### src/rtl/hazard_unit_p.sv
// -----------------------------------------------------------------------------
// hazard_unit_p
// Hazard detection and forwarding control for a 5-stage (F, D, E, M, W)
// pipeline whose register file has two write ports.
//
// Forwarding (E stage, combinational):
//   ForwardAE / ForwardBE : 0 = register file, 1 = W port1, 2 = W port2,
//                           3 = M port1,       4 = M port2.
//   M beats W; inside one stage port2 beats port1. Every address forwards,
//   including register 0.
//
// Pipeline control (combinational from inputs and counter state):
//   StallF, StallD, StallE : hold the F/D/E pipeline registers
//   FlushD, FlushE         : turn the D/E pipeline registers into bubbles
//   McBusy                 : a multi-cycle op is still occupying E
//   StallCount             : saturating count of cycles with StallF = 1
//
// Inputs:
//   clk, reset (async, active-low)
//   Ra1D/Ra2D, Ra1E/Ra2E   : source registers in D and E
//   Wa1E, LoadE            : destination and load flag of the E instruction
//   McStartE               : one-cycle pulse when a multi-cycle op enters E
//   PCSrcE                 : taken branch resolved in E
//   Wa1M/Wa2M, RegWrite1M/RegWrite2M : M-stage write ports
//   Wa1W/Wa2W, RegWrite1W/RegWrite2W : W-stage write ports
//
// Precedence of the control decisions: reset, McBusy, PCSrcE, load-use.
// -----------------------------------------------------------------------------
module hazard_unit_p #(
  parameter int REG_AW   = 3,
  parameter int LOAD_LAT = 1,
  parameter int MC_LAT   = 4,
  parameter int PERF_W   = 16
) (
  input  logic              clk,
  input  logic              reset,
  input  logic [REG_AW-1:0] Ra1D,
  input  logic [REG_AW-1:0] Ra2D,
  input  logic [REG_AW-1:0] Ra1E,
  input  logic [REG_AW-1:0] Ra2E,
  input  logic [REG_AW-1:0] Wa1E,
  input  logic              LoadE,
  input  logic              McStartE,
  input  logic              PCSrcE,
  input  logic [REG_AW-1:0] Wa1M,
  input  logic [REG_AW-1:0] Wa2M,
  input  logic              RegWrite1M,
  input  logic              RegWrite2M,
  input  logic [REG_AW-1:0] Wa1W,
  input  logic [REG_AW-1:0] Wa2W,
  input  logic              RegWrite1W,
  input  logic              RegWrite2W,
  output logic [2:0]        ForwardAE,
  output logic [2:0]        ForwardBE,
  output logic              StallF,
  output logic              StallD,
  output logic              StallE,
  output logic              FlushD,
  output logic              FlushE,
  output logic              McBusy,
  output logic [PERF_W-1:0] StallCount
);

  localparam logic [2:0] FWD_RF = 3'd0;
  localparam logic [2:0] FWD_W1 = 3'd1;
  localparam logic [2:0] FWD_W2 = 3'd2;
  localparam logic [2:0] FWD_M1 = 3'd3;
  localparam logic [2:0] FWD_M2 = 3'd4;

  // Counter reload values: the cycle that detects the hazard/op is the first
  // stall cycle, so the counter only covers the remaining ones.
  localparam logic [2:0] LD_RELOAD = 3'(LOAD_LAT - 1);
  localparam logic [3:0] MC_RELOAD = 4'(MC_LAT - 1);
  localparam logic [PERF_W-1:0] CNT_MAX = {PERF_W{1'b1}};

  logic [2:0]        r_ld_cnt;
  logic [3:0]        r_mc_cnt;
  logic [PERF_W-1:0] r_stall_cnt;

  logic [2:0]        w_ld_nxt;
  logic [3:0]        w_mc_nxt;
  logic              w_busy;
  logic              w_hit;
  logic [2:0]        w_fwd_a;
  logic [2:0]        w_fwd_b;

  // Priority forward select for one E-stage source register.
  function automatic logic [2:0] fwd_sel(
    input logic [REG_AW-1:0] ra,
    input logic              we1m,
    input logic [REG_AW-1:0] wa1m,
    input logic              we2m,
    input logic [REG_AW-1:0] wa2m,
    input logic              we1w,
    input logic [REG_AW-1:0] wa1w,
    input logic              we2w,
    input logic [REG_AW-1:0] wa2w
  );
    logic [2:0] sel;
    if (we2m && (wa2m == ra)) begin
      sel = FWD_M2;
    end else if (we1m && (wa1m == ra)) begin
      sel = FWD_M1;
    end else if (we2w && (wa2w == ra)) begin
      sel = FWD_W2;
    end else if (we1w && (wa1w == ra)) begin
      sel = FWD_W1;
    end else begin
      sel = FWD_RF;
    end
    return sel;
  endfunction

  // Forward selects for both E-stage sources.
  always_comb begin
    w_fwd_a = fwd_sel(Ra1E, RegWrite1M, Wa1M, RegWrite2M, Wa2M,
                      RegWrite1W, Wa1W, RegWrite2W, Wa2W);
    w_fwd_b = fwd_sel(Ra2E, RegWrite1M, Wa1M, RegWrite2M, Wa2M,
                      RegWrite1W, Wa1W, RegWrite2W, Wa2W);
  end

  // Stall/flush decisions and next counter values, highest priority first.
  always_comb begin
    w_busy    = (r_mc_cnt != 4'd0);
    w_hit     = LoadE && ((Wa1E == Ra1D) || (Wa1E == Ra2D));
    ForwardAE = w_fwd_a;
    ForwardBE = w_fwd_b;
    StallF    = 1'b0;
    StallD    = 1'b0;
    StallE    = 1'b0;
    FlushD    = 1'b0;
    FlushE    = 1'b0;
    McBusy    = w_busy;
    w_ld_nxt  = r_ld_cnt;
    w_mc_nxt  = r_mc_cnt;
    if (!reset) begin
      ForwardAE = FWD_RF;
      ForwardBE = FWD_RF;
      McBusy    = 1'b0;
      FlushD    = 1'b1;
      FlushE    = 1'b1;
      w_ld_nxt  = 3'd0;
      w_mc_nxt  = 4'd0;
    end else if (w_busy) begin
      // E holds the multi-cycle op: branch and load-use wait (ld_cnt frozen).
      StallF   = 1'b1;
      StallD   = 1'b1;
      StallE   = 1'b1;
      w_mc_nxt = r_mc_cnt - 4'd1;
    end else if (PCSrcE) begin
      // Taken branch squashes D and E, including any pending load stall
      // and any multi-cycle op that was about to start.
      FlushD   = 1'b1;
      FlushE   = 1'b1;
      w_ld_nxt = 3'd0;
    end else begin
      if (McStartE) begin
        w_mc_nxt = MC_RELOAD;
      end else begin
        w_mc_nxt = r_mc_cnt;
      end
      if (r_ld_cnt != 3'd0) begin
        StallF   = 1'b1;
        StallD   = 1'b1;
        FlushE   = 1'b1;
        w_ld_nxt = r_ld_cnt - 3'd1;
      end else if (w_hit) begin
        StallF   = 1'b1;
        StallD   = 1'b1;
        FlushE   = 1'b1;
        w_ld_nxt = LD_RELOAD;
      end else begin
        w_ld_nxt = r_ld_cnt;
      end
    end
  end

  // Counter state and saturating stall-cycle counter.
  always_ff @(posedge clk or negedge reset) begin
    if (!reset) begin
      r_ld_cnt    <= 3'd0;
      r_mc_cnt    <= 4'd0;
      r_stall_cnt <= '0;
    end else begin
      r_ld_cnt <= w_ld_nxt;
      r_mc_cnt <= w_mc_nxt;
      if (StallF && (r_stall_cnt != CNT_MAX)) begin
        r_stall_cnt <= r_stall_cnt + {{(PERF_W-1){1'b0}}, 1'b1};
      end else begin
        r_stall_cnt <= r_stall_cnt;
      end
    end
  end

  assign StallCount = r_stall_cnt;

endmodule

### config.mk
export PLATFORM = ihp-sg13g2
export DESIGN_NAME = hazard_unit_p
export DESIGN_NICKNAME = d
export VERILOG_FILES = /design/src/rtl/hazard_unit_p.sv
export SDC_FILE = /design/constraint.sdc
export NUM_CORES = 1
export LEC_CHECK = 0
export ABC_AREA = 1
export ABC_CLOCK_PERIOD_IN_PS = 2800
export BUFFER_PORTS_ARGS = -buffer_cell sg13g2_buf_2
export CORE_MARGIN = 35
export CORE_UTILIZATION = 37
export CTS_CLUSTER_DIAMETER = 120
export DETAILED_ROUTE_END_ITERATION = 8
export PLACE_DENSITY = 0.67
export SLEW_MARGIN = 20
export SYNTH_ARGS = -nofsm -noshare
export SYNTH_HDL_FRONTEND = slang
export SYNTH_SLANG_ARGS = --single-unit
### constraint.sdc
create_clock -name clk -period 2.8 [get_ports clk]
set_input_delay 0.42 -clock clk [delete_from_list [all_inputs] [get_ports clk]]
set_output_delay 0.42 -clock clk [all_outputs]
set_load 0.02 [all_outputs]
==> flow_summary.ini, run 1 <==
[global_route]
grt_first_pass_wirelength_mm = 11.1
antenna_found_initial = 0
grt-ovfl-total = 0
grt_max_degree = 9
metal2_usage = 0.0802
track_usage = 0.0388
first_global_vias = 1706
grt_use_metal4 = 0
use_metal3 = 0.0753
grt.busiest_layer = Metal2

[cts]
holdBufCountCts = 0
cts_root_buf = buf_4
clk_latency_ps = 190
cts.sinks = 23
cts_tree = done
clk_path_buf_depth = 2
numCtsBuffers = 5
cts_htree_levels = 2
cts.clk_slew.worst_paths_ps = 40
post_cts_resize_count = 0
post-cts-setup-buffers = 0

[logic_synthesis]
synth-simple-area-share = 0.315
synth-seq-area-share = 0.379
synth_comb_area_leader = simple AND/OR/NAND/NOR gates
synth-xor-area-share = 0.132
avgSynthCellArea_um2 = 13.2
muxShareOfSynthArea = 0
synth-compound-area-share = 0.0951
yosys_warnings = 1
netlist_instances = 226
syn_area_mm2 = 0.00298
syn_nets = 262
ys_ff_latch = 23
synth.distinct_cells = 22

[sta]
setup_viol = 0
grt_setup_unrepaired = false
final_hold_viol_count = 0
drv_fanout = 0
tightest_slew_ps = 288
finClkSkew_ps = 5.52
slew_viol_final = 0
relSlewSlack = 0.885
timing.fmax_ghz = 0.475
finalSetupTns_ps = 0
min_period_over_period = 0.752
layout_min_cycle_time_ps = 2100

[drt]
via_per_inst = 5.55
vias = 1648
firstDrtPassIters = 4
drt_wl_total_mm = 7.45
drt_iter0_drc = 59
postRouteAntennaNets = 0
wl_per_cell_um = 25.1
drc = 0

[floorplanning]
core_area_mm2 = 0.00742
taps = 0
io-pin-count = 64
die_area_mm2 = 0.0255
die_y_um = 160
start_util = 0.401
die_w_um = 160
placementRows = 22

[placed_design]
dpl.hpwl_mm = 6.42
gp_congestion = 0.575
post_dp_cell_area_mm2 = 0.00353
port_buffers = 63

[flow_run]
drv_cap = 0

[layout]
final_design_area_no_fill_mm2 = 0.00361
antennaDiodeCount = 0
syn2layout_area_growth_pct = 21.3
fillers = 482
final_util = 0.486
final_nets = 334
drive_gt1_frac = 0.253

[worst_setup_path]
cp-start-kind = flip-flop
r2r_cells = 11
slowest_stage = nand3_1
crit_path_max_incr_delay_ps = 290
critPathRequiredTime_ps = 2870
reg2reg_slack_ps = 700
critPathKind = flip-flop to flip-flop
cp.buffers_inverters = 1
critPathTopFamily = simple AND/OR/NAND/NOR gates
timing.rr.start = StallCount[0]
cp_cell_sequence = nand2_2 > nor3_2 > nand4_1 > nor3_2 > nand3_1 > nor3_2 > nand3_1 > nand2_2 > buf_1 > nand2_1 > nand2_1
rr_endpoint = StallCount[6]
cp_data_arrival_time_ps = 2180
crit_path_end_kind = flip-flop
cp_common_cell = nor3_2
crit_fanout = 8

[min_path]
hold_depth = 2
hp-start = r_ld_cnt[2]
hold-path-endpoint = r_ld_cnt[2]
worst_hold_path_type = flip-flop to flip-flop

[power]
irDropWorstVdd_uv = 1280
powerDensity_mw_per_mm2 = 239
power_leakage_uw = 0.250

[run_status]
status = finished clean
tightest hold or removal path, delay by kind of cell (launching register included):
family / cells / cell delay, ps
DFF: 1 / 190
buffers and inverters: 1 / 30
AOI/OAI and AO/OA: 1 / 30
cells in the final DEF (no fill, tap or decap), types with 9 or more instances in the layout:
master / instances
a21oi_1: 17
o21ai_1: 9
nand4_1: 9
nand2_1: 45
dfrbpq_1: 23
nand3_1: 21
buf_2: 63
nor2_1: 16
inv_1: 31
xnor2_1: 20
synth_stat cells:
master,instances,share of area
buf_8,1,0.0079
nor2_1,16,0.039
a21oi_1,17,0.052
o21ai_1,9,0.027
nand2_1,45,0.11
a21oi_2,1,0.0049
nor3_1,3,0.0091
nor4_1,1,0.0037
nand3_1,21,0.064
buf_1,3,0.0073
nand2b_1,2,0.0061
nand4_1,9,0.033
xor2_1,7,0.034
xnor2_1,20,0.098
inv_1,30,0.055
nor2b_1,6,0.018
and3_1,1,0.0043
buf_4,2,0.0098
a22oi_1,3,0.011
nand2_2,3,0.011
dfrbpq_1,23,0.38
nor3_2,3,0.016
logic make-up (layout without fill, tap and decap cells):
group / after synthesis / after routing
compound gates: 30 / 30
xor+xnor: 27 / 27
buf+inv: 36 / 107
flops: 23 / 23
simple gates: 110 / 110
worst max-delay path by stage:
stage                             start       endpoint  slack (ps)  cells after the start
after CTS                 StallCount[0]  StallCount[6]         680                     11
after floorplan                   reset         StallF         880                      6
after global routing      StallCount[0]  StallCount[5]         450                     11
final                     StallCount[0]  StallCount[6]         700                     11
after global placement    StallCount[0]  StallCount[2]         820                     11
after detailed placement  StallCount[0]  StallCount[6]         710                     11
through the flow:
stage	std cells	hold slack, ps	total power [uW]	setup WS (ps)
after global placement	291	279	732	820
after detailed placement	291	280	733	711
final	297	288	861	696
after global routing	297	318	905	454
after floorplan	226	256	648	878
after CTS	297	293	871	680
layer usage:
layer	wire length, um	vias up
Metal1	-	893
Metal2	3400	722
Metal3	3890	33
Metal4	158	0
Metal5	0	-
cell type report:
type,count,area (um2),area share
clock buffer,5,72.6,0.0201
clock inverter,1,5.44,0.00151
inverter,30,163,0.0452
multi-input combinational,167,1610,0.446
sequential,23,1130,0.312
timing repair buffer,71,630,0.174
power breakdown:
| group | internal, uW | total (uW) | switching (uW) |
|---|---|---|---|
| registers | 491 | 515 | 24.0 |
| logic | 86.2 | 210 | 124 |
| clock network | 66.8 | 136 | 68.8 |
state kept, by name, indices dropped and copies added, names as in the netlist:
| signal | cells |
|---|---|
| StallCount | 16 |
| r_ld_cnt | 3 |
| r_mc_cnt | 4 |
Note: power is estimated with default switching activity, not from simulation.
==> run 2: changes to the inputs <==
--- a/config.mk
+++ b/config.mk
@@ -6,7 +6,7 @@
 export NUM_CORES = 1
 export LEC_CHECK = 0
 export ABC_AREA = 1
-export ABC_CLOCK_PERIOD_IN_PS = 2800
+export ABC_CLOCK_PERIOD_IN_PS = 2040
 export BUFFER_PORTS_ARGS = -buffer_cell sg13g2_buf_2
 export CORE_MARGIN = 35
 export CORE_UTILIZATION = 37
==> constraint.sdc (replaced) <==
create_clock -name clk -period 2.04 [get_ports clk]
set_input_delay 0.306 -clock clk [delete_from_list [all_inputs] [get_ports clk]]
set_output_delay 0.306 -clock clk [all_outputs]
set_load 0.02 [all_outputs]
==> flow_summary.ini, run 2 (synthesis gave the netlist of run 1 again) <==
[sta]
timing.fmax_ghz = 0.528
tightest_slew_ps = 221
slew_viol_final = 0
drv_fanout = 0
setup_ws_ps = 147
layout_min_cycle_time_ps = 1890
finClkSkew_ps = 3.11
holdWs_ps = 284
setup_viol = 0
finalSetupTns_ps = 0
final_hold_viol_count = 0
min_period_over_period = 0.928
relSlewSlack = 0.912

[floorplanning]
die_w_um = 160
io-pin-count = 64
taps = 0
start_util = 0.401
placementRows = 22
core_area_mm2 = 0.00742
die_y_um = 160
die_area_mm2 = 0.0255

[worst_setup_path]
critPathKind = flip-flop to flip-flop
cp_data_arrival_time_ps = 1970
cp_cell_sequence = nand2_2 > nor3_2 > nand4_1 > nor3_2 > nand3_1 > nor3_2 > nand3_1 > buf_1 > buf_1 > nand2_1 > nand2_1 > nand2_1
slowest_stage = dfrbpq_1
crit_path_max_incr_delay_ps = 240
crit_fanout = 8
crit_path_end_kind = flip-flop
cp-start-kind = flip-flop
critPathRequiredTime_ps = 2110

[power]
irDropWorstVdd_uv = 2110
power_leakage_uw = 0.247
powerDensity_mw_per_mm2 = 327
finalPower_uw = 1190

[drt]
drt_wl_total_mm = 7.58
postRouteAntennaNets = 0
drt_iter0_drc = 77
via_per_inst = 5.44
vias = 1644
drc = 0
firstDrtPassIters = 4
wl_per_cell_um = 25.1

[global_route]
antenna_found_initial = 0
grt-ovfl-total = 0
first_global_vias = 1716
grt_max_degree = 9
track_usage = 0.0393
grt_first_pass_wirelength_mm = 11.4

[cts]
cts_htree_levels = 2
clk_latency_ps = 190
cts.sinks = 23
holdBufCountCts = 0
clk_path_buf_depth = 2
cts.clk_slew.worst_paths_ps = 40
numCtsBuffers = 5
cts_tree = done
cts_root_buf = buf_4

[layout]
final_nets = 339
layout_common_cells = buf_2, nand2_1, inv_1, dfrbpq_1, nand3_1
syn2layout_area_growth_pct = 22.5
register_area_mm2 = 0.00113
largest_reg_flops = 16
drive_gt1_frac = 0.248
fillers = 482
multi_input_comb_area_mm2 = 0.00161
layout_commonest_cell = buf_2
antennaDiodeCount = 0

[min_path]
worst_hold_path_type = flip-flop to flip-flop

[placed_design]
post-place-ws_ps = 138
gp_congestion = 0.573
dpl.hpwl_mm = 6.49
port_buffers = 63

[flow_run]
drv_cap = 0

[run_status]
status = finished clean
-- run 2: cell count changes in the layout (fill, tap and decap cells not counted) --
| cell | before | now |
|---|---|---|
| buf_1 | 8 | 13 |
-- run 2: metrics by stage --
| stage | instances | util | instance area, um2 |
|---|---|---|---|
| after floorplan | 226 | - | 2980 |
| after global placement | 292 | 0.477 | 3540 |
| after detailed placement | 292 | 0.477 | 3540 |
| after CTS | 298 | 0.487 | 3620 |
| after global routing | 302 | 0.491 | 3650 |
| final | 302 | 0.491 | 3650 |
-- run 2: path summary, 6_finish.rpt --
kind / from / end / slack, ps / depth (start not counted)
worst max-delay path: StallCount[0] / StallCount[13] / 150 / 12
worst min-delay path: r_ld_cnt[2] / r_ld_cnt[2] / 280 / 2
worst max register to register: StallCount[0] / StallCount[13] / 150 / 12
worst min register to register: r_ld_cnt[2] / r_ld_cnt[2] / 280 / 2
max in group asynchronous: reset / r_mc_cnt[2] / 1210 / 3
min in group asynchronous: reset / StallCount[4] / 350 / 1
-- run 2: area by class of cell --
type	count	area share
flip-flops and latches	23	0.309
repair buffers	76	0.183
multi-input cells	167	0.442
inverters	30	0.0448
clock inverters	1	0.00149
clock buffers	5	0.0199
-- run 2: worst max-delay path: cells and delay by family (launching register included) --
kind / cells / cell delay (ps)
flops: 1 / 240
buf+inv: 2 / 330
simple gates: 10 / 1220
-- run 2: metal layers --
metal	routed length, um	GRT usage	part of all wire
Metal5	0	0	0
Metal2	3670	0.0858	0.48
Metal3	3800	0.0727	0.50
Metal4	109	0	0.014
-- run 2: repair_timing --
item                                   CTS  global route
setup endpoints to repair                0             9
gates resized for setup                  0             0
setup buffers                            0             4
endpoints found under the hold margin    0             0
-- run 2: report_power, final --
part           switching [uW]  internal (uW)  total (uW)
clock                    99.1           91.9         191
combinational             176            118         294
sequential               34.8            674         709
total                     310            884        1190
==> run 3: changes to the inputs <==
--- a/config.mk
+++ b/config.mk
@@ -5,14 +5,13 @@
 export SDC_FILE = /design/constraint.sdc
 export NUM_CORES = 1
 export LEC_CHECK = 0
-export ABC_AREA = 1
 export ABC_CLOCK_PERIOD_IN_PS = 2040
 export BUFFER_PORTS_ARGS = -buffer_cell sg13g2_buf_2
 export CORE_MARGIN = 35
 export CORE_UTILIZATION = 37
 export CTS_CLUSTER_DIAMETER = 120
 export DETAILED_ROUTE_END_ITERATION = 8
-export PLACE_DENSITY = 0.67
+export PLACE_DENSITY = 0.68
 export SLEW_MARGIN = 20
 export SYNTH_ARGS = -nofsm -noshare
 export SYNTH_HDL_FRONTEND = slang
==> flow_summary.ini, run 3 <==
[run_status]
status = finished clean

[floorplanning]
die_area_mm2 = 0.0242
start_util = 0.400
taps = 0
core_area_mm2 = 0.00678
die_y_um = 156
placementRows = 21
die_w_um = 156
io-pin-count = 64

[logic_synthesis]
ys_ff_latch = 23
synth.most_common_cell = xnor2_1
synth_top_area_frac = 0.415
netlist_top_cells_count = xnor2_1, dfrbpq_1, nand4_1, and2_1
avgSynthCellArea_um2 = 16.8
yosys_warnings = 1
syn_nets = 198
netlist_instances = 162
synth.distinct_cells = 25
synth_top_area_cell = dfrbpq_1
synthFlopType = dfrbpq_1
yosys-top-cells-area = dfrbpq_1, xnor2_1, nand4_1
syn_area_mm2 = 0.00272
synth-seq-area-share = 0.415

[worst_setup_path]
rr_endpoint = StallCount[3]
cp_data_arrival_time_ps = 1180
cp-start-kind = flip-flop
reg2reg_slack_ps = 680
crit_path_end_kind = output port
timing.rr.start = r_mc_cnt[1]
r2r_cells = 7
critPathKind = flip-flop to output port
critPathRequiredTime_ps = 1730
crit_fanout = 7

[layout]
syn2layout_area_growth_pct = 22.5
fillers = 406
final_util = 0.491
largest_reg_flops = 16
antennaDiodeCount = 0
drive_gt1_frac = 0.307
final_nets = 268
layout_commonest_cell = buf_2
layout_common_cells = buf_2, xnor2_1, dfrbpq_1, nand4_1, and2_1

[flow_run]
drv_cap = 0

[sta]
final_hold_viol_count = 0
setup_ws_ps = 552
tightest_slew_ps = 262
relSlewSlack = 0.896
holdWs_ps = 282
drv_fanout = 0
finalSetupTns_ps = 0
grt_setup_unrepaired = false
slew_viol_final = 0
setup_viol = 0
min_period_over_period = 0.729
layout_min_cycle_time_ps = 1490
timing.fmax_ghz = 0.672
finClkSkew_ps = 4.16

[min_path]
worst_hold_path_type = flip-flop to flip-flop
hold-path-endpoint = r_ld_cnt[2]
hold_depth = 2
hp-start = r_ld_cnt[2]

[global_route]
grt-ovfl-total = 0
grt_first_pass_wirelength_mm = 9.32
first_global_vias = 1360
grt_max_degree = 9
track_usage = 0.0357
antenna_found_initial = 0

[power]
power_leakage_uw = 0.233
power.switching_uw = 348
irDropWorstVdd_uv = 2380
pwr-share-clk = 0.140
intPower_uw = 959
powerDensity_mw_per_mm2 = 393
swShare = 0.266
pwr-share-comb = 0.285
p_seq_frac = 0.574

[drt]
drt_iter0_drc = 49
drc = 0
wl_per_cell_um = 27.7
drt_wl_total_mm = 6.39
vias = 1273
via_per_inst = 5.51
firstDrtPassIters = 4
postRouteAntennaNets = 0

[cts]
cts_htree_levels = 2
clk_latency_ps = 190
numCtsBuffers = 5
clk_path_buf_depth = 2
post_cts_resize_count = 0
post-cts-setup-buffers = 0
cts.sinks = 23
cts.clk_slew.worst_paths_ps = 40
cts_root_buf = buf_4
holdBufCountCts = 0
cts_tree = done

[placed_design]
gp_congestion = 0.579
post-place-ws_ps = 559
port_buffers = 63
dpl.hpwl_mm = 5.60
-- run 3: changes by cell type after synthesis, sizes merged, moves of 3 or more --
| cell | previous run | this run |
|---|---|---|
| a21oi | 18 | 9 |
| inv | 30 | 6 |
| o21ai | 9 | 4 |
| nor2b | 6 | 1 |
| nand2 | 48 | 3 |
| nor2 | 16 | 5 |
| nand3 | 21 | 9 |
| nor3 | 6 | 2 |
| and3 | 1 | 4 |
| nand2b | 2 | 5 |
| nand4 | 9 | 19 |
| xnor2 | 20 | 40 |
| and2 | 0 | 11 |
-- run 3: worst max-delay path by stage --
| stage | start | end | slack [ps] |
|---|---|---|---|
| finish | r_mc_cnt[1] | StallF | 550 |
| global route | r_mc_cnt[1] | StallF | 450 |
| CTS | r_mc_cnt[1] | StallF | 530 |
| detailed placement | Wa1E[2] | StallCount[6] | 560 |
| global placement | Wa1E[2] | StallCount[3] | 600 |
| floorplan | Wa1E[1] | StallF | 620 |
-- run 3: cell families (layout without fill, tap and decap cells) --
logic type / after synthesis / in the layout / share of synthesized area
muxes: 1 / 1 / 0.00668
xor gates and xnor gates: 45 / 45 / 0.240
and+or+nand+nor: 64 / 64 / 0.236
AOI/OAI and AO/OA: 16 / 16 / 0.0568
DFF: 23 / 23 / 0.415
buffers and inverters: 13 / 82 / 0.0448
-- run 3: final cells by class --
type | count | area [um2] | share of cell area
multi-input cells | 126 | 1470 | 0.441
inverters | 6 | 32.7 | 0.00981
clock inverters | 1 | 5.44 | 0.00164
flip-flops and latches | 23 | 1130 | 0.339
clock buffers | 5 | 72.6 | 0.0218
repair buffers | 70 | 622 | 0.187
-- run 3: stage by stage --
stage	std cells	power, uW	area [um2]
final	231	1310	3330
after global placement	225	1140	3250
after CTS	231	1330	3330
after floorplan	162	1000	2720
after global routing	231	1380	3330
after detailed placement	225	1140	3250
-- run 3: routing by layer --
layer	routed length, um	global-route usage	share of wire	vias up
Metal5	0	0	0	-
Metal4	18	0	0.0028	0
Metal3	3230	0.0656	0.51	7
Metal2	3150	0.0781	0.49	549
Metal1	-	-	-	717
-- run 3: power by group through the flow --
stage / sequential, uW / clock [uW] / combinational [uW]
finish: 751 / 183 / 373
global route: 759 / 204 / 415
CTS: 753 / 191 / 384
detailed placement: 760 / 0 / 382
global placement: 759 / 0 / 378
floorplan: 774 / 0 / 228
-- run 3: critical path, cell delays in order (launching register included) --
cell and delay (ps):
dfrbpq_1 210, nor4_1 150, nand2b_2 160, nand4_1 210
and2_1 150, buf_2 100
